===== src/rtl/pipelined_control_unit_if.sv =====
// Decode-to-Execute control bundle between the hazard/pipeline logic and pipelined_control_unit.
interface pipelined_control_unit_if;
    logic       valid_d;
    logic [6:0] opcode;
    logic [2:0] funct3;
    logic [6:0] funct7;
    logic       stall_e;
    logic       flush_e;
    logic [2:0] ImmSrcD;
    logic       RegWriteE;
    logic [1:0] ResultSrcE;
    logic       ALUsrcE;
    logic       MemWriteE;
    logic       BranchE;
    logic       JumpE;
    logic       jalrE;
    logic       luiE;
    logic [3:0] ALUControlE;
    logic [2:0] R_sizeE;
    logic [2:0] DMem_sizeE;
    logic       load_extend_sE;
    logic [2:0] md_opE;
    logic       md_start;
    logic       md_done;
    logic       md_stall;
    logic       illegalE;

    modport master (
        output valid_d, opcode, funct3, funct7, stall_e, flush_e,
        input  ImmSrcD, RegWriteE, ResultSrcE, ALUsrcE, MemWriteE, BranchE, JumpE, jalrE, luiE,
               ALUControlE, R_sizeE, DMem_sizeE, load_extend_sE, md_opE, md_start, md_done,
               md_stall, illegalE
    );

    modport slave (
        input  valid_d, opcode, funct3, funct7, stall_e, flush_e,
        output ImmSrcD, RegWriteE, ResultSrcE, ALUsrcE, MemWriteE, BranchE, JumpE, jalrE, luiE,
               ALUControlE, R_sizeE, DMem_sizeE, load_extend_sE, md_opE, md_start, md_done,
               md_stall, illegalE
    );
endinterface


===== src/rtl/pipelined_control_unit.sv =====
// RV32 Decode-stage control with registered D->E controls and multi-cycle M-op sequencing.
// Define M_EXT_EN to decode the M extension and build the latency FSM.
module pipelined_control_unit #(
    parameter int unsigned MUL_CYCLES = 2,
    parameter int unsigned DIV_CYCLES = 33,
    parameter int unsigned CNT_W      = 6
) (
    input logic                     clk,
    input logic                     rst,
    pipelined_control_unit_if.slave bus
);
    localparam logic [6:0] OpR      = 7'b0110011;
    localparam logic [6:0] OpI      = 7'b0010011;
    localparam logic [6:0] OpLoad   = 7'b0000011;
    localparam logic [6:0] OpStore  = 7'b0100011;
    localparam logic [6:0] OpBranch = 7'b1100011;
    localparam logic [6:0] OpJal    = 7'b1101111;
    localparam logic [6:0] OpJalr   = 7'b1100111;
    localparam logic [6:0] OpLui    = 7'b0110111;
    localparam logic [6:0] OpAuipc  = 7'b0010111;
    localparam logic [6:0] F7Mext   = 7'b0000001;

    localparam logic [3:0] AluAdd  = 4'b0000;
    localparam logic [3:0] AluSub  = 4'b0001;
    localparam logic [3:0] AluAnd  = 4'b0010;
    localparam logic [3:0] AluOr   = 4'b0011;
    localparam logic [3:0] AluXor  = 4'b0100;
    localparam logic [3:0] AluSlt  = 4'b0101;
    localparam logic [3:0] AluSltu = 4'b0110;
    localparam logic [3:0] AluSll  = 4'b0111;
    localparam logic [3:0] AluSrl  = 4'b1000;
    localparam logic [3:0] AluSra  = 4'b1001;

    localparam logic [2:0] ImmI = 3'b000;
    localparam logic [2:0] ImmS = 3'b001;
    localparam logic [2:0] ImmB = 3'b010;
    localparam logic [2:0] ImmJ = 3'b011;
    localparam logic [2:0] ImmU = 3'b100;

    localparam int unsigned MaxLat = (MUL_CYCLES > DIV_CYCLES) ? MUL_CYCLES : DIV_CYCLES;

    typedef struct packed {
        logic       reg_write;
        logic [1:0] result_src;
        logic       alu_src;
        logic       mem_write;
        logic       branch;
        logic       jump;
        logic       jalr;
        logic       lui;
        logic [3:0] alu_control;
        logic [2:0] r_size;
        logic [2:0] dmem_size;
        logic       load_ext_s;
        logic [2:0] md_op;
        logic       illegal;
    } ctrl_t;

    ctrl_t      dec;
    ctrl_t      e_q, e_d;
    logic       hold_e;
    logic [2:0] imm_src;

    if (MUL_CYCLES < 1 || DIV_CYCLES < 1 || (64'd1 << CNT_W) <= 64'(MaxLat)) begin : g_bad_cfg
        $error("pipelined_control_unit: latency does not fit the counter");
    end

    // alt selects SUB on funct3=000 and SRA on funct3=101; ignored elsewhere.
    function automatic logic [3:0] alu_sel(input logic [2:0] f3, input logic alt);
        logic [3:0] op;
        case (f3)
            3'b000:  op = alt ? AluSub : AluAdd;
            3'b001:  op = AluSll;
            3'b010:  op = AluSlt;
            3'b011:  op = AluSltu;
            3'b100:  op = AluXor;
            3'b101:  op = alt ? AluSra : AluSrl;
            3'b110:  op = AluOr;
            default: op = AluAnd;
        endcase
        return op;
    endfunction

    always_comb begin
        case (bus.opcode)
            OpStore:        imm_src = ImmS;
            OpBranch:       imm_src = ImmB;
            OpJal:          imm_src = ImmJ;
            OpLui, OpAuipc: imm_src = ImmU;
            default:        imm_src = ImmI;
        endcase
    end

    always_comb begin
        dec = '0;
        if (bus.valid_d) begin
            case (bus.opcode)
                OpR: begin
                    if (bus.funct7 == F7Mext) begin
`ifdef M_EXT_EN
                        dec.reg_write = 1'b1;
                        dec.md_op     = bus.funct3;
`else
                        dec.illegal   = 1'b1;
`endif
                    end else begin
                        dec.reg_write   = 1'b1;
                        dec.alu_control = alu_sel(bus.funct3, bus.funct7[5]);
                    end
                end
                OpI: begin
                    dec.reg_write   = 1'b1;
                    dec.alu_src     = 1'b1;
                    dec.alu_control = alu_sel(bus.funct3, (bus.funct3 == 3'b101) && bus.funct7[5]);
                end
                OpLoad: begin
                    dec.reg_write  = 1'b1;
                    dec.alu_src    = 1'b1;
                    dec.result_src = 2'b01;
                    dec.r_size     = bus.funct3;
                    dec.load_ext_s = (bus.funct3[2:1] == 2'b00);
                end
                OpStore: begin
                    dec.mem_write = 1'b1;
                    dec.alu_src   = 1'b1;
                    dec.dmem_size = bus.funct3;
                end
                OpBranch: begin
                    dec.branch      = 1'b1;
                    dec.alu_control = AluSub;
                end
                OpJal, OpJalr: begin
                    dec.reg_write  = 1'b1;
                    dec.jump       = 1'b1;
                    dec.alu_src    = 1'b1;
                    dec.result_src = 2'b10;
                    dec.jalr       = (bus.opcode == OpJalr);
                end
                OpLui, OpAuipc: begin
                    dec.reg_write = 1'b1;
                    dec.alu_src   = 1'b1;
                    dec.lui       = (bus.opcode == OpLui);
                end
                default: dec.illegal = 1'b1;
            endcase
        end
    end

`ifdef M_EXT_EN
    typedef enum logic {StIdle, StBusy} state_e;

    localparam logic [CNT_W-1:0] MulLoad = CNT_W'(MUL_CYCLES - 1);
    localparam logic [CNT_W-1:0] DivLoad = CNT_W'(DIV_CYCLES - 1);

    state_e           state_q, state_d;
    logic [CNT_W-1:0] cnt_q, cnt_d;
    logic             md_start_q, md_start_d;
    logic             md_stall, md_done;
    logic             dec_m, capture_m;

    assign dec_m     = bus.valid_d && (bus.opcode == OpR) && (bus.funct7 == F7Mext);
    assign md_stall  = (state_q == StBusy);
    assign md_done   = md_stall && (cnt_q == '0) && !bus.flush_e && !rst;
    // The last BUSY cycle releases E so a following instruction enters without a gap.
    assign hold_e    = bus.stall_e || (md_stall && !md_done);
    assign capture_m = dec_m && !bus.flush_e && !hold_e;

    always_comb begin
        state_d    = state_q;
        cnt_d      = cnt_q;
        md_start_d = 1'b0;
        if (state_q == StBusy) begin
            if (bus.flush_e) begin
                state_d = StIdle;
                cnt_d   = '0;
            end else if (cnt_q == '0) begin
                state_d = StIdle;
            end else begin
                cnt_d = cnt_q - CNT_W'(1);
            end
        end
        if (capture_m) begin
            state_d    = StBusy;
            cnt_d      = bus.funct3[2] ? DivLoad : MulLoad;
            md_start_d = 1'b1;
        end
    end

    always_ff @(posedge clk) begin
        if (rst) begin
            state_q    <= StIdle;
            cnt_q      <= '0;
            md_start_q <= 1'b0;
        end else begin
            state_q    <= state_d;
            cnt_q      <= cnt_d;
            md_start_q <= md_start_d;
        end
    end

    assign bus.md_start = md_start_q;
    assign bus.md_done  = md_done;
    assign bus.md_stall = md_stall;
    assign bus.md_opE   = e_q.md_op;
`else
    assign hold_e       = bus.stall_e;
    assign bus.md_start = 1'b0;
    assign bus.md_done  = 1'b0;
    assign bus.md_stall = 1'b0;
    assign bus.md_opE   = 3'b000;
`endif

    always_comb begin
        e_d = e_q;
        if (bus.flush_e) begin
            e_d = '0;
        end else if (!hold_e) begin
            e_d = dec;
        end
    end

    always_ff @(posedge clk) begin
        if (rst) begin
            e_q <= '0;
        end else begin
            e_q <= e_d;
        end
    end

    assign bus.ImmSrcD        = imm_src;
    assign bus.RegWriteE      = e_q.reg_write;
    assign bus.ResultSrcE     = e_q.result_src;
    assign bus.ALUsrcE        = e_q.alu_src;
    assign bus.MemWriteE      = e_q.mem_write;
    assign bus.BranchE        = e_q.branch;
    assign bus.JumpE          = e_q.jump;
    assign bus.jalrE          = e_q.jalr;
    assign bus.luiE           = e_q.lui;
    assign bus.ALUControlE    = e_q.alu_control;
    assign bus.R_sizeE        = e_q.r_size;
    assign bus.DMem_sizeE     = e_q.dmem_size;
    assign bus.load_extend_sE = e_q.load_ext_s;
    assign bus.illegalE       = e_q.illegal;
endmodule


===== src/flat_wrapper.sv =====
// flat-port wrapper written by rule: the top's interface ports become plain ports
module pipelined_control_unit_flat 
#(
    parameter int unsigned MUL_CYCLES = 2,
    parameter int unsigned DIV_CYCLES = 33,
    parameter int unsigned CNT_W      = 6
)
  (clk, rst, bus_valid_d, bus_opcode, bus_funct3, bus_funct7, bus_stall_e, bus_flush_e, bus_ImmSrcD, bus_RegWriteE, bus_ResultSrcE, bus_ALUsrcE, bus_MemWriteE, bus_BranchE, bus_JumpE, bus_jalrE, bus_luiE, bus_ALUControlE, bus_R_sizeE, bus_DMem_sizeE, bus_load_extend_sE, bus_md_opE, bus_md_start, bus_md_done, bus_md_stall, bus_illegalE);
  pipelined_control_unit_if bus_i ();
  input logic clk;
  input logic rst;
  input wire logic [$bits(bus_i.valid_d)-1:0] bus_valid_d;
  input wire logic [$bits(bus_i.opcode)-1:0] bus_opcode;
  input wire logic [$bits(bus_i.funct3)-1:0] bus_funct3;
  input wire logic [$bits(bus_i.funct7)-1:0] bus_funct7;
  input wire logic [$bits(bus_i.stall_e)-1:0] bus_stall_e;
  input wire logic [$bits(bus_i.flush_e)-1:0] bus_flush_e;
  output wire logic [$bits(bus_i.ImmSrcD)-1:0] bus_ImmSrcD;
  output wire logic [$bits(bus_i.RegWriteE)-1:0] bus_RegWriteE;
  output wire logic [$bits(bus_i.ResultSrcE)-1:0] bus_ResultSrcE;
  output wire logic [$bits(bus_i.ALUsrcE)-1:0] bus_ALUsrcE;
  output wire logic [$bits(bus_i.MemWriteE)-1:0] bus_MemWriteE;
  output wire logic [$bits(bus_i.BranchE)-1:0] bus_BranchE;
  output wire logic [$bits(bus_i.JumpE)-1:0] bus_JumpE;
  output wire logic [$bits(bus_i.jalrE)-1:0] bus_jalrE;
  output wire logic [$bits(bus_i.luiE)-1:0] bus_luiE;
  output wire logic [$bits(bus_i.ALUControlE)-1:0] bus_ALUControlE;
  output wire logic [$bits(bus_i.R_sizeE)-1:0] bus_R_sizeE;
  output wire logic [$bits(bus_i.DMem_sizeE)-1:0] bus_DMem_sizeE;
  output wire logic [$bits(bus_i.load_extend_sE)-1:0] bus_load_extend_sE;
  output wire logic [$bits(bus_i.md_opE)-1:0] bus_md_opE;
  output wire logic [$bits(bus_i.md_start)-1:0] bus_md_start;
  output wire logic [$bits(bus_i.md_done)-1:0] bus_md_done;
  output wire logic [$bits(bus_i.md_stall)-1:0] bus_md_stall;
  output wire logic [$bits(bus_i.illegalE)-1:0] bus_illegalE;
  assign bus_i.valid_d = bus_valid_d;
  assign bus_i.opcode = bus_opcode;
  assign bus_i.funct3 = bus_funct3;
  assign bus_i.funct7 = bus_funct7;
  assign bus_i.stall_e = bus_stall_e;
  assign bus_i.flush_e = bus_flush_e;
  assign bus_ImmSrcD = bus_i.ImmSrcD;
  assign bus_RegWriteE = bus_i.RegWriteE;
  assign bus_ResultSrcE = bus_i.ResultSrcE;
  assign bus_ALUsrcE = bus_i.ALUsrcE;
  assign bus_MemWriteE = bus_i.MemWriteE;
  assign bus_BranchE = bus_i.BranchE;
  assign bus_JumpE = bus_i.JumpE;
  assign bus_jalrE = bus_i.jalrE;
  assign bus_luiE = bus_i.luiE;
  assign bus_ALUControlE = bus_i.ALUControlE;
  assign bus_R_sizeE = bus_i.R_sizeE;
  assign bus_DMem_sizeE = bus_i.DMem_sizeE;
  assign bus_load_extend_sE = bus_i.load_extend_sE;
  assign bus_md_opE = bus_i.md_opE;
  assign bus_md_start = bus_i.md_start;
  assign bus_md_done = bus_i.md_done;
  assign bus_md_stall = bus_i.md_stall;
  assign bus_illegalE = bus_i.illegalE;
  pipelined_control_unit #(.MUL_CYCLES(MUL_CYCLES), .DIV_CYCLES(DIV_CYCLES), .CNT_W(CNT_W)) u_core (.clk(clk), .rst(rst), .bus(bus_i));
endmodule

===== config.mk =====
export PLATFORM = ihp-sg13g2
export DESIGN_NAME = pipelined_control_unit_flat
export DESIGN_NICKNAME = d
export VERILOG_FILES = /design/src/rtl/pipelined_control_unit_if.sv /design/src/rtl/pipelined_control_unit.sv /design/src/flat_wrapper.sv
export SDC_FILE = /design/constraint.sdc
export NUM_CORES = 1
export LEC_CHECK = 0
export ABC_CLOCK_PERIOD_IN_PS = 2210
export BUFFER_PORTS_ARGS = -buffer_cell sg13g2_buf_2
export CAP_MARGIN = 10
export CORE_MARGIN = 22
export CORE_UTILIZATION = 39
export DETAILED_ROUTE_END_ITERATION = 7
export PLACE_DENSITY = 0.73
export SYNTH_ARGS = -nofsm -noshare
export SYNTH_HDL_FRONTEND = slang
export SYNTH_SLANG_ARGS = --single-unit

===== constraint.sdc =====
create_clock -name clk -period 2.21 [get_ports clk]
set_input_delay 0 -clock clk [delete_from_list [all_inputs] [get_ports clk]]
set_output_delay 0 -clock clk [all_outputs]
set_load 0.03 [all_outputs]

==> impl_metrics.json, run 1 <==
{
  "tightest_slew_ps": 219.6,
  "cp.required_ps": 2270,
  "antenna_left": 0,
  "wl_metal4_um": 102,
  "yosys.area.top_type": "dfrbpq_1",
  "finClkSkew_ps": 0,
  "die_w_um": 116.7,
  "core.rowCount": 19,
  "tns_ps": 0,
  "drcViolationCount": 0,
  "nWellTaps": 0,
  "status": "finished, final reports clean",
  "fin_util_pct": 50.78,
  "final_area_um2": 2644,
  "arrival_ps": 800,
  "grt_pass1_wl_um": 7689,
  "grt_max_degree": 9,
  "cts_inserted_buffers": 5,
  "p_per_area_nw_per_um2": 272.0,
  "hold_viol_final": 0,
  "clockRootBuffer": "buf_4",
  "slew_headroom_pct": 91.24,
  "syn_inst": 135,
  "antenna_found_initial": 0,
  "cp-start-kind": "input port",
  "num_vias": 1082,
  "post_drt_wl_per_cell_um": 23.93,
  "clk_pin_slew_ps": 40,
  "initial_core_util_pct": 39.63,
  "die_y_um": 116.7,
  "ys_warn_count": 1,
  "pin_count": 52,
  "synth_simple_gate_area_share_pct": 29.21,
  "crit_path_end_kind": "register",
  "avgViaCountPerCell": 5.383,
  "cts_resized": 0,
  "overflow": 0,
  "cts_max_path_buffers": 2,
  "max_freq_ghz": 1.353,
  "place_congestion": 0.5203,
  "worstSetupPathType": "in -> reg",
  "ys_ff_latch": 20,
  "synth_comb_area_leader": "simple AND/OR/NAND/NOR gates",
  "ir_worst_vdd_mv": 2.170,
  "grt_util_all_layers_pct": 5.132,
  "wl_metal3_um": 1925,
  "drt_first_pass_iters": 4,
  "synth-compound-area-share_pct": 14.84,
  "drv_slew": 0,
  "post-route-period-util_pct": 33.45,
  "ctsHoldBuffers": 0,
  "muxShareOfSynthArea_pct": 0.8797,
  "maxCapViolations": 0,
  "synthTopCellsByArea": "dfrbpq_1 (48%), nor2_1 (7.4%), a22oi_1 (7.4%)",
  "drv_fanout": 0,
  "synthXorXnorAreaFrac_pct": 0.7038,
  "dieArea_um2": 13630,
  "p_leak_nw": 168.5,
  "core_area_um2": 5206,
  "rsz0062_at_grt": "false",
  "hold_path.class": "in -> reg",
  "clock_sinks": 20,
  "drive_gt1_share_pct": 27.36,
  "period_minus_slack_ps": 739.3,
  "synth.avg_cell_area_um2": 15.28,
  "antennaDiodeCount": 0,
  "clock_latency_ps": 190,
  "final_cells": 201,
  "cts_setup_buffers": 0,
  "yosysTopAreaCellShare_pct": 47.51,
  "grt_pass1_vias": 1154,
  "cp_max_fo": 7,
  "drtIter0Drc": 54,
  "wl_um": 4809,
  "cts.htree.levels": 2,
  "fin_nets": 225,
  "place.port_buffers": 45,
  "syn_area_um2": 2063,
  "yosysSeqAreaShare_pct": 47.51,
  "hpwlAfterDp_um": 3948,
  "dp.cells": 196,
  "cts_tree": "built",
  "placed_area_um2": 2571,
  "setup_violations": 0,
  "metal2_length_um": 2782,
  "syn_to_final_growth_pct": 28.14,
  "synthDistinctLibCells": 31
}
-- final cells by class --
type / instances / area, µm²
fillers: 321 / 2562
flip-flops and latches: 20 / 979.8
multi-input cells: 97 / 941.7
repair buffers: 50 / 444.5
tie cells: 26 / 188.7
clock buffers: 5 / 72.58
inverters: 3 / 16.33
-- registers in the layout, indices dropped and copies added (netlist names) --
| name | flops |
|---|---|
| u_core.bus.ALUControlE | 4 |
| u_core.bus.DMem_sizeE | 3 |
| u_core.bus.R_sizeE | 3 |
| u_core.bus.ALUsrcE | 1 |
| u_core.bus.BranchE | 1 |
| u_core.bus.JumpE | 1 |
| u_core.bus.MemWriteE | 1 |
| u_core.bus.RegWriteE | 1 |
| u_core.bus.ResultSrcE | 1 |
| u_core.bus.illegalE | 1 |
| u_core.bus.jalrE | 1 |
| u_core.bus.load_extend_sE | 1 |
| u_core.bus.luiE | 1 |
-- through the flow --
step	total power [W]	hold slack, ps	setup slack, ps
floorplan	0.0005366	86.70	1477
global placement	0.0005602	204.1	1310
detailed placement	0.0005603	206.8	1294
CTS	0.0007241	2.211	1490
global route	0.0007451	14.55	1424
finish	0.0007192	6.666	1471
-- layer usage --
metal	track usage, %	share of wire, %	vias to the layer above
Metal1	-	-	596
Metal2	13.57	58	464
Metal3	7.730	40	22
Metal4	0	2.1	0
Metal5	0	0	-
-- final timing paths --
path | slack, ps | start | depth (start not counted) | endpoint
max | 1470 | bus_opcode[2] | 6 | u_core.bus.load_extend_sE
min | 7 | bus_valid_d | 3 | u_core.bus.ALUControlE[0]
max reg2reg | 1530 | u_core.bus.ALUControlE[0] | 4 | u_core.bus.ALUControlE[0]
min reg2reg | 290 | u_core.bus.ALUControlE[2] | 2 | u_core.bus.ALUControlE[2]
-- cell usage after synthesis, drive strengths merged --
library cell   n
nand2b         3
o21ai          6
nor2          21
tielo          1
a21oi          8
nor4           2
nand3          6
nor3           5
a21o           1
tiehi          1
dfrbpq        20
and2           3
inv            3
nand4          4
a221oi         1
buf           13
a22oi         14
mux2           1
or2            2
nor2b          3
nand3b         2
and3           2
nand2         10
or3            1
xor2           1
or4            1
-- placed cells by master (no fill, tap or decap), types with 4 or more instances in the layout --
| cell type | Yosys | final |
|---|---|---|
| a21oi_1 | 8 | 8 |
| a22oi_1 | 14 | 14 |
| buf_1 | 12 | 5 |
| buf_2 | 0 | 45 |
| buf_4 | 0 | 5 |
| dfrbpq_1 | 20 | 20 |
| nand2_1 | 9 | 9 |
| nand3_1 | 6 | 6 |
| nand4_1 | 4 | 4 |
| nor2_1 | 21 | 21 |
| o21ai_1 | 6 | 6 |
| tiehi | 1 | 20 |
| tielo | 1 | 6 |
-- worst max-delay path, stage by stage --
cell and delay, ps:
buf_2 90, or2_1 160, or4_1 220, nor3_2 170, a22oi_1 110, nor2_1 60
-- power breakdown --
| group | internal [W] | total [W] | switching [W] |
|---|---|---|---|
| Combinational | 0.0000224 | 0.0000663 | 0.0000439 |
| Clock | 0.0000831 | 0.000163 | 0.0000797 |
| Sequential | 0.000490 | 0.000490 | 0.000000271 |
-- logic make-up (layout without fill, tap and decap cells) --
| kind of cell | count (synthesis) | count (layout) |
|---|---|---|
| buf+inv | 16 | 58 |
| simple gates | 65 | 65 |
| flops | 20 | 20 |
| mux | 1 | 1 |
| other cells | 2 | 26 |
| compound gates | 30 | 30 |
| xor+xnor | 1 | 1 |
Note: power is estimated with default switching activity, not from simulation.
==> run 2: changes to the inputs <==
--- a/config.mk
+++ b/config.mk
@@ -5,7 +5,7 @@
 export SDC_FILE = /design/constraint.sdc
 export NUM_CORES = 1
 export LEC_CHECK = 0
-export ABC_CLOCK_PERIOD_IN_PS = 2210
+export ABC_CLOCK_PERIOD_IN_PS = 800
 export BUFFER_PORTS_ARGS = -buffer_cell sg13g2_buf_2
 export CAP_MARGIN = 10
 export CORE_MARGIN = 22
==> constraint.sdc (replaced) <==
create_clock -name clk -period 0.8 [get_ports clk]
set_input_delay 0 -clock clk [delete_from_list [all_inputs] [get_ports clk]]
set_output_delay 0 -clock clk [all_outputs]
set_load 0.03 [all_outputs]
==> run 2 against run 1 <==
Against the previous run: sequential power grew to 2.8 times the previous value; non-clock buffer count is 22 higher; largest cell class unchanged; clock skew stayed put; largest power group unchanged; hold slack better by 53 ps; global-route usage is 0.090 points lower; critical endpoint is now u_core.bus.RegWriteE; critical path type unchanged; design area is 6.5% higher; sequential cell count stayed put.
==> impl_metrics.json, run 2 (same netlist as run 1, synthesis figures left out) <==
{
  "status": "finished, final reports clean",
  "final_cell_mix": "buf_2 (47), buf_1 (24), nor2_1 (21), dfrbpq_1 (20), tiehi (20)",
  "post_drt_wl_per_cell_um": 21.95,
  "maxCapViolations": 0,
  "rsz0062_at_grt": "false",
  "ir_worst_vdd_mv": 6.328,
  "period_minus_slack_ps": 704.9,
  "cts.htree.levels": 2,
  "drtIter0Drc": 59,
  "clk_pin_slew_ps": 40,
  "cp-start-kind": "input port",
  "grt_pass1_vias": 1222,
  "die_w_um": 116.7,
  "fin_nets": 247,
  "pin_count": 52,
  "cts_tree": "built",
  "die_y_um": 116.7,
  "max_freq_ghz": 1.419,
  "hold_end": "u_core.bus.ALUControlE[3]",
  "grt_util_all_layers_pct": 5.042,
  "clockRootBuffer": "buf_4",
  "cts_setup_buffers": 0,
  "r2r_end": "u_core.bus.ALUControlE[0]",
  "layout_commonest_cell": "buf_2",
  "antenna_found_initial": 0,
  "cp.required_ps": 870,
  "avgViaCountPerCell": 5.166,
  "core.rowCount": 19,
  "nWellTaps": 0,
  "cp_slowest_cell": "a221oi_1",
  "initial_core_util_pct": 39.63,
  "place.port_buffers": 45,
  "p_per_area_nw_per_um2": 708.8,
  "hpwlAfterDp_um": 4217,
  "setup_violations": 0,
  "cts_resized": 0,
  "final_area_um2": 2814,
  "placed_area_um2": 2742,
  "overflow": 0,
  "dieArea_um2": 13630,
  "core_area_um2": 5206,
  "cts_max_path_buffers": 2,
  "p_leak_nw": 158.3,
  "syn_to_final_growth_pct": 36.41,
  "place_congestion": 0.5246,
  "r2r_setup_slack_ps": 130,
  "antenna_left": 0,
  "arrival_ps": 770,
  "grt_max_degree": 9,
  "tightest_slew_ps": 186.3,
  "r2r_start": "u_core.bus.ALUControlE[0]",
  "final_cells": 223,
  "cp_max_fo": 2,
  "min_path_cells": 3,
  "hold_viol_final": 0,
  "drt_first_pass_iters": 4,
  "crit_path_start": "bus_funct7[4]",
  "worstSetupPathType": "in -> reg",
  "post-route-period-util_pct": 88.11,
  "cp_slowest_stage_delay_ps": 210,
  "grt_pass1_wl_um": 7588,
  "clock_sinks": 20,
  "critPathTopFamily": "simple AND/OR/NAND/NOR gates",
  "wl_um": 4895,
  "finClkSkew_ps": 0,
  "drcViolationCount": 0,
  "drv_slew": 0,
  "ctsHoldBuffers": 0,
  "cts_inserted_buffers": 5,
  "drive_gt1_share_pct": 26.01,
  "dp.cells": 218,
  "r2r_cells": 4,
  "hp-start": "bus_funct3[0]",
  "hold_path.class": "in -> reg",
  "largest_reg_flops": 4,
  "path_cells": "buf_2 > nor4_2 > nand3_1 > a221oi_1 > or3_1 > a21oi_1",
  "crit_path_end_kind": "register",
  "slew_headroom_pct": 92.57,
  "critical_path_buf_inv_count": 1,
  "drv_fanout": 0,
  "clock_latency_ps": 180,
  "antennaDiodeCount": 0,
  "num_vias": 1152
}
-- run 2: changes by cell type in the layout (fill, tap and decap cells not counted), sizes merged --
cell | before | now
buf | 55 | 77
-- run 2: stage by stage --
stage	power, W	worst slack (ps)	utilization, %	TNS (ps)	hold slack, ps
finish	0.001995	95.11	54.06	0	59.56
global route	0.002069	28.87	54.06	0	57.44
CTS	0.002008	98.07	54.06	0	49.24
detailed placement	0.001569	-98.64	52.67	-495.1	251.7
global placement	0.001568	-92.76	52.67	-426.3	236.9
floorplan	0.001482	67.01	-	0	86.70
-- run 2: layout make-up --
type,count,area [µm²]
Fill cell,318,2391
Sequential cell,20,979.8
Multi-Input combinational cell,97,941.7
Timing Repair Buffer,72,615.1
Tie cell,26,188.7
Clock buffer,5,72.58
Inverter,3,16.33
-- run 2: per-layer routing --
metal / wire length (µm) / vias up / track usage [%]
Metal5: 0 / - / 0
Metal4: 76 / 0 / 0
Metal3: 1883 / 15 / 7.211
Metal2: 2935 / 497 / 13.85
Metal1: - / 640 / -
-- run 2: power by group --
part	internal (W)	switching [W]	total, W
Sequential	0.00135	0.000000709	0.00135
Combinational	0.0000778	0.000127	0.000205
Clock	0.000229	0.000207	0.000436
-- run 2: worst reg2reg max path, stage by stage, from the launching register on --
cell      delay [ps]
dfrbpq_1         200
inv_1             40
a22oi_1           80
nand4_1          130
o21ai_1           90
-- run 2: worst max path at each step --
| stage | endpoint | slack (ps) | cells past startpoint |
|---|---|---|---|
| after CTS | u_core.bus.RegWriteE | 100 | 6 |
| after detailed placement | u_core.bus.RegWriteE | -100 | 6 |
| final | u_core.bus.RegWriteE | 100 | 6 |
| after global routing | u_core.bus.RegWriteE | 30 | 6 |
| after global placement | u_core.bus.RegWriteE | -90 | 6 |
| after floorplan | u_core.bus.load_extend_sE | 70 | 6 |
==> run 3: changes to the inputs <==
--- a/config.mk
+++ b/config.mk
@@ -8,8 +8,9 @@
 export ABC_CLOCK_PERIOD_IN_PS = 800
 export BUFFER_PORTS_ARGS = -buffer_cell sg13g2_buf_2
 export CAP_MARGIN = 10
-export CORE_MARGIN = 22
+export CORE_MARGIN = 30
 export CORE_UTILIZATION = 39
+export CTS_BUF_LIST = sg13g2_buf_2 sg13g2_buf_4 sg13g2_buf_8
 export DETAILED_ROUTE_END_ITERATION = 7
 export PLACE_DENSITY = 0.73
 export SYNTH_ARGS = -nofsm -noshare
==> run 3 against run 2 <==
Against the previous run: largest power group unchanged; global-route usage down 0.71 points; first-iteration DRC count up 5.1%; setup slack worse by 8.7 ps; total power up 0.73%; clock power is 3% higher; final cell count down 0.45%; critical endpoint is now u_core.bus.DMem_sizeE[1]; design area shrank 0.39%; sequential cell count unchanged; die area is 29% higher; routed wire length grew 11%.
==> impl_metrics.json, run 3 (same netlist as run 1, synthesis figures left out) <==
{
  "die_w_um": 132.7,
  "ir_worst_vdd_mv": 7.260,
  "core.rowCount": 19,
  "clock_latency_ps": 190,
  "clk_pin_slew_ps": 40,
  "drv_fanout": 0,
  "syn_to_final_growth_pct": 35.88,
  "post_drt_wl_per_cell_um": 24.55,
  "post-route-period-util_pct": 89.20,
  "final_cell_mix": "buf_2 (49), buf_1 (22), nor2_1 (21), dfrbpq_1 (20), tiehi (20)",
  "drcViolationCount": 0,
  "fin_util_pct": 53.85,
  "placed_area_um2": 2731,
  "slew_headroom_pct": 91.80,
  "cts_tree": "built",
  "final_area_um2": 2803,
  "core_area_um2": 5206,
  "clockRootBuffer": "buf_4",
  "drt_first_pass_iters": 4,
  "fin_nets": 246,
  "cts.htree.levels": 2,
  "crit_top_cell": "nor2_1",
  "grt_util_all_layers_pct": 4.328,
  "drive_gt1_share_pct": 26.58,
  "grt_pass1_vias": 1204,
  "cts_resized": 0,
  "critical_path_buf_inv_count": 1,
  "cp-start-kind": "input port",
  "clock_sinks": 20,
  "largest_reg_flops": 4,
  "tightest_slew_ps": 205.5,
  "hpwlAfterDp_um": 4709,
  "period_minus_slack_ps": 713.6,
  "setup_violations": 0,
  "place_congestion": 0.5091,
  "drv_slew": 0,
  "grt-busiest-layer": "Metal2",
  "setup_ws_ps": 86.41,
  "rsz0062_at_grt": "false",
  "worstSetupPathType": "in -> reg",
  "finalPower_w": 0.002009,
  "hold_viol_final": 0,
  "antennaDiodeCount": 0,
  "maxCapViolations": 0,
  "p_per_area_nw_per_um2": 716.7,
  "path_cells": "buf_2 > or2_1 > or4_1 > nor2_1 > a22oi_1 > nor2_1",
  "metal4_usage_pct": 0,
  "cp_slowest_stage_delay_ps": 220,
  "crit_path_end_kind": "register",
  "use_metal3_pct": 6.496,
  "overflow": 0,
  "nWellTaps": 0,
  "cp_max_fo": 4,
  "use_metal2_pct": 11.38,
  "cp.required_ps": 860,
  "avgViaCountPerCell": 5.176,
  "ctsHoldBuffers": 0,
  "drtIter0Drc": 62,
  "max_freq_ghz": 1.401,
  "die_y_um": 132.7,
  "layout_commonest_cell": "buf_2",
  "place.port_buffers": 45,
  "critPathTopFamily": "simple AND/OR/NAND/NOR gates",
  "cts_setup_buffers": 0,
  "status": "finished, final reports clean",
  "dp_slack_ps": -98.98,
  "cts_inserted_buffers": 5,
  "initial_core_util_pct": 39.63,
  "grt_max_degree": 9,
  "arrival_ps": 770,
  "cp_slowest_cell": "or4_1",
  "final_cells": 222,
  "cts_max_path_buffers": 2,
  "dp.cells": 217,
  "hold_path.class": "in -> reg",
  "p_leak_nw": 158.9,
  "grt_pass1_wl_um": 8179,
  "dieArea_um2": 17620,
  "antenna_left": 0,
  "antenna_found_initial": 0,
  "wl_um": 5451,
  "num_vias": 1149,
  "pin_count": 52,
  "finClkSkew_ps": 0
}
run 3: cell count changes in the layout (fill, tap and decap cells not counted):
cell | previous run | this run
buf_1 | 24 | 22
buf_4 | 6 | 5
buf_2 | 47 | 49
run 3: layout make-up:
type                       instances  area [µm²]
clock buffer                       5       72.58
timing repair buffer              71       604.2
fill                             319        2402
tie                               26       188.7
sequential                        20       979.8
multi-input combinational         97       941.7
inverter                           3       16.33
run 3: worst reg2reg max path: cells and delay by family (launching register included):
family | cells | stage delay, ps
flops | 1 | 200
compound gates | 2 | 180
simple gates | 1 | 130
buf+inv | 1 | 40
run 3: metal layers:
metal / routed length, µm / vias up
Metal1: - / 637
Metal2: 3169 / 498
Metal3: 2218 / 14
Metal4: 63 / 0
Metal5: 0 / -
run 3: final timing paths:
| check | startpoint | end | slack (ps) | cells after the start |
|---|---|---|---|---|
| min reg2reg | u_core.bus.ALUControlE[2] | u_core.bus.ALUControlE[2] | 300 | 2 |
| min | bus_funct3[0] | u_core.bus.ALUControlE[3] | 50 | 3 |
| max | bus_opcode[2] | u_core.bus.DMem_sizeE[1] | 90 | 6 |
| max reg2reg | u_core.bus.ALUControlE[0] | u_core.bus.ALUControlE[0] | 110 | 4 |
run 3: stage by stage:
| step | hold WS, ps | setup TNS, ps |
|---|---|---|
| CTS | 48.82 | 0 |
| detailed placement | 250.3 | -957.1 |
| global placement | 247.0 | -522.5 |
| global route | 60.08 | 0 |
| finish | 52.74 | 0 |
| floorplan | 86.70 | 0 |
run 3: report_power, final:
group	internal [W]	total, W	switching (W)
sequential	0.00135	0.00135	0.000000877
clock	0.000230	0.000451	0.000221
combinational	0.0000777	0.000205	0.000127
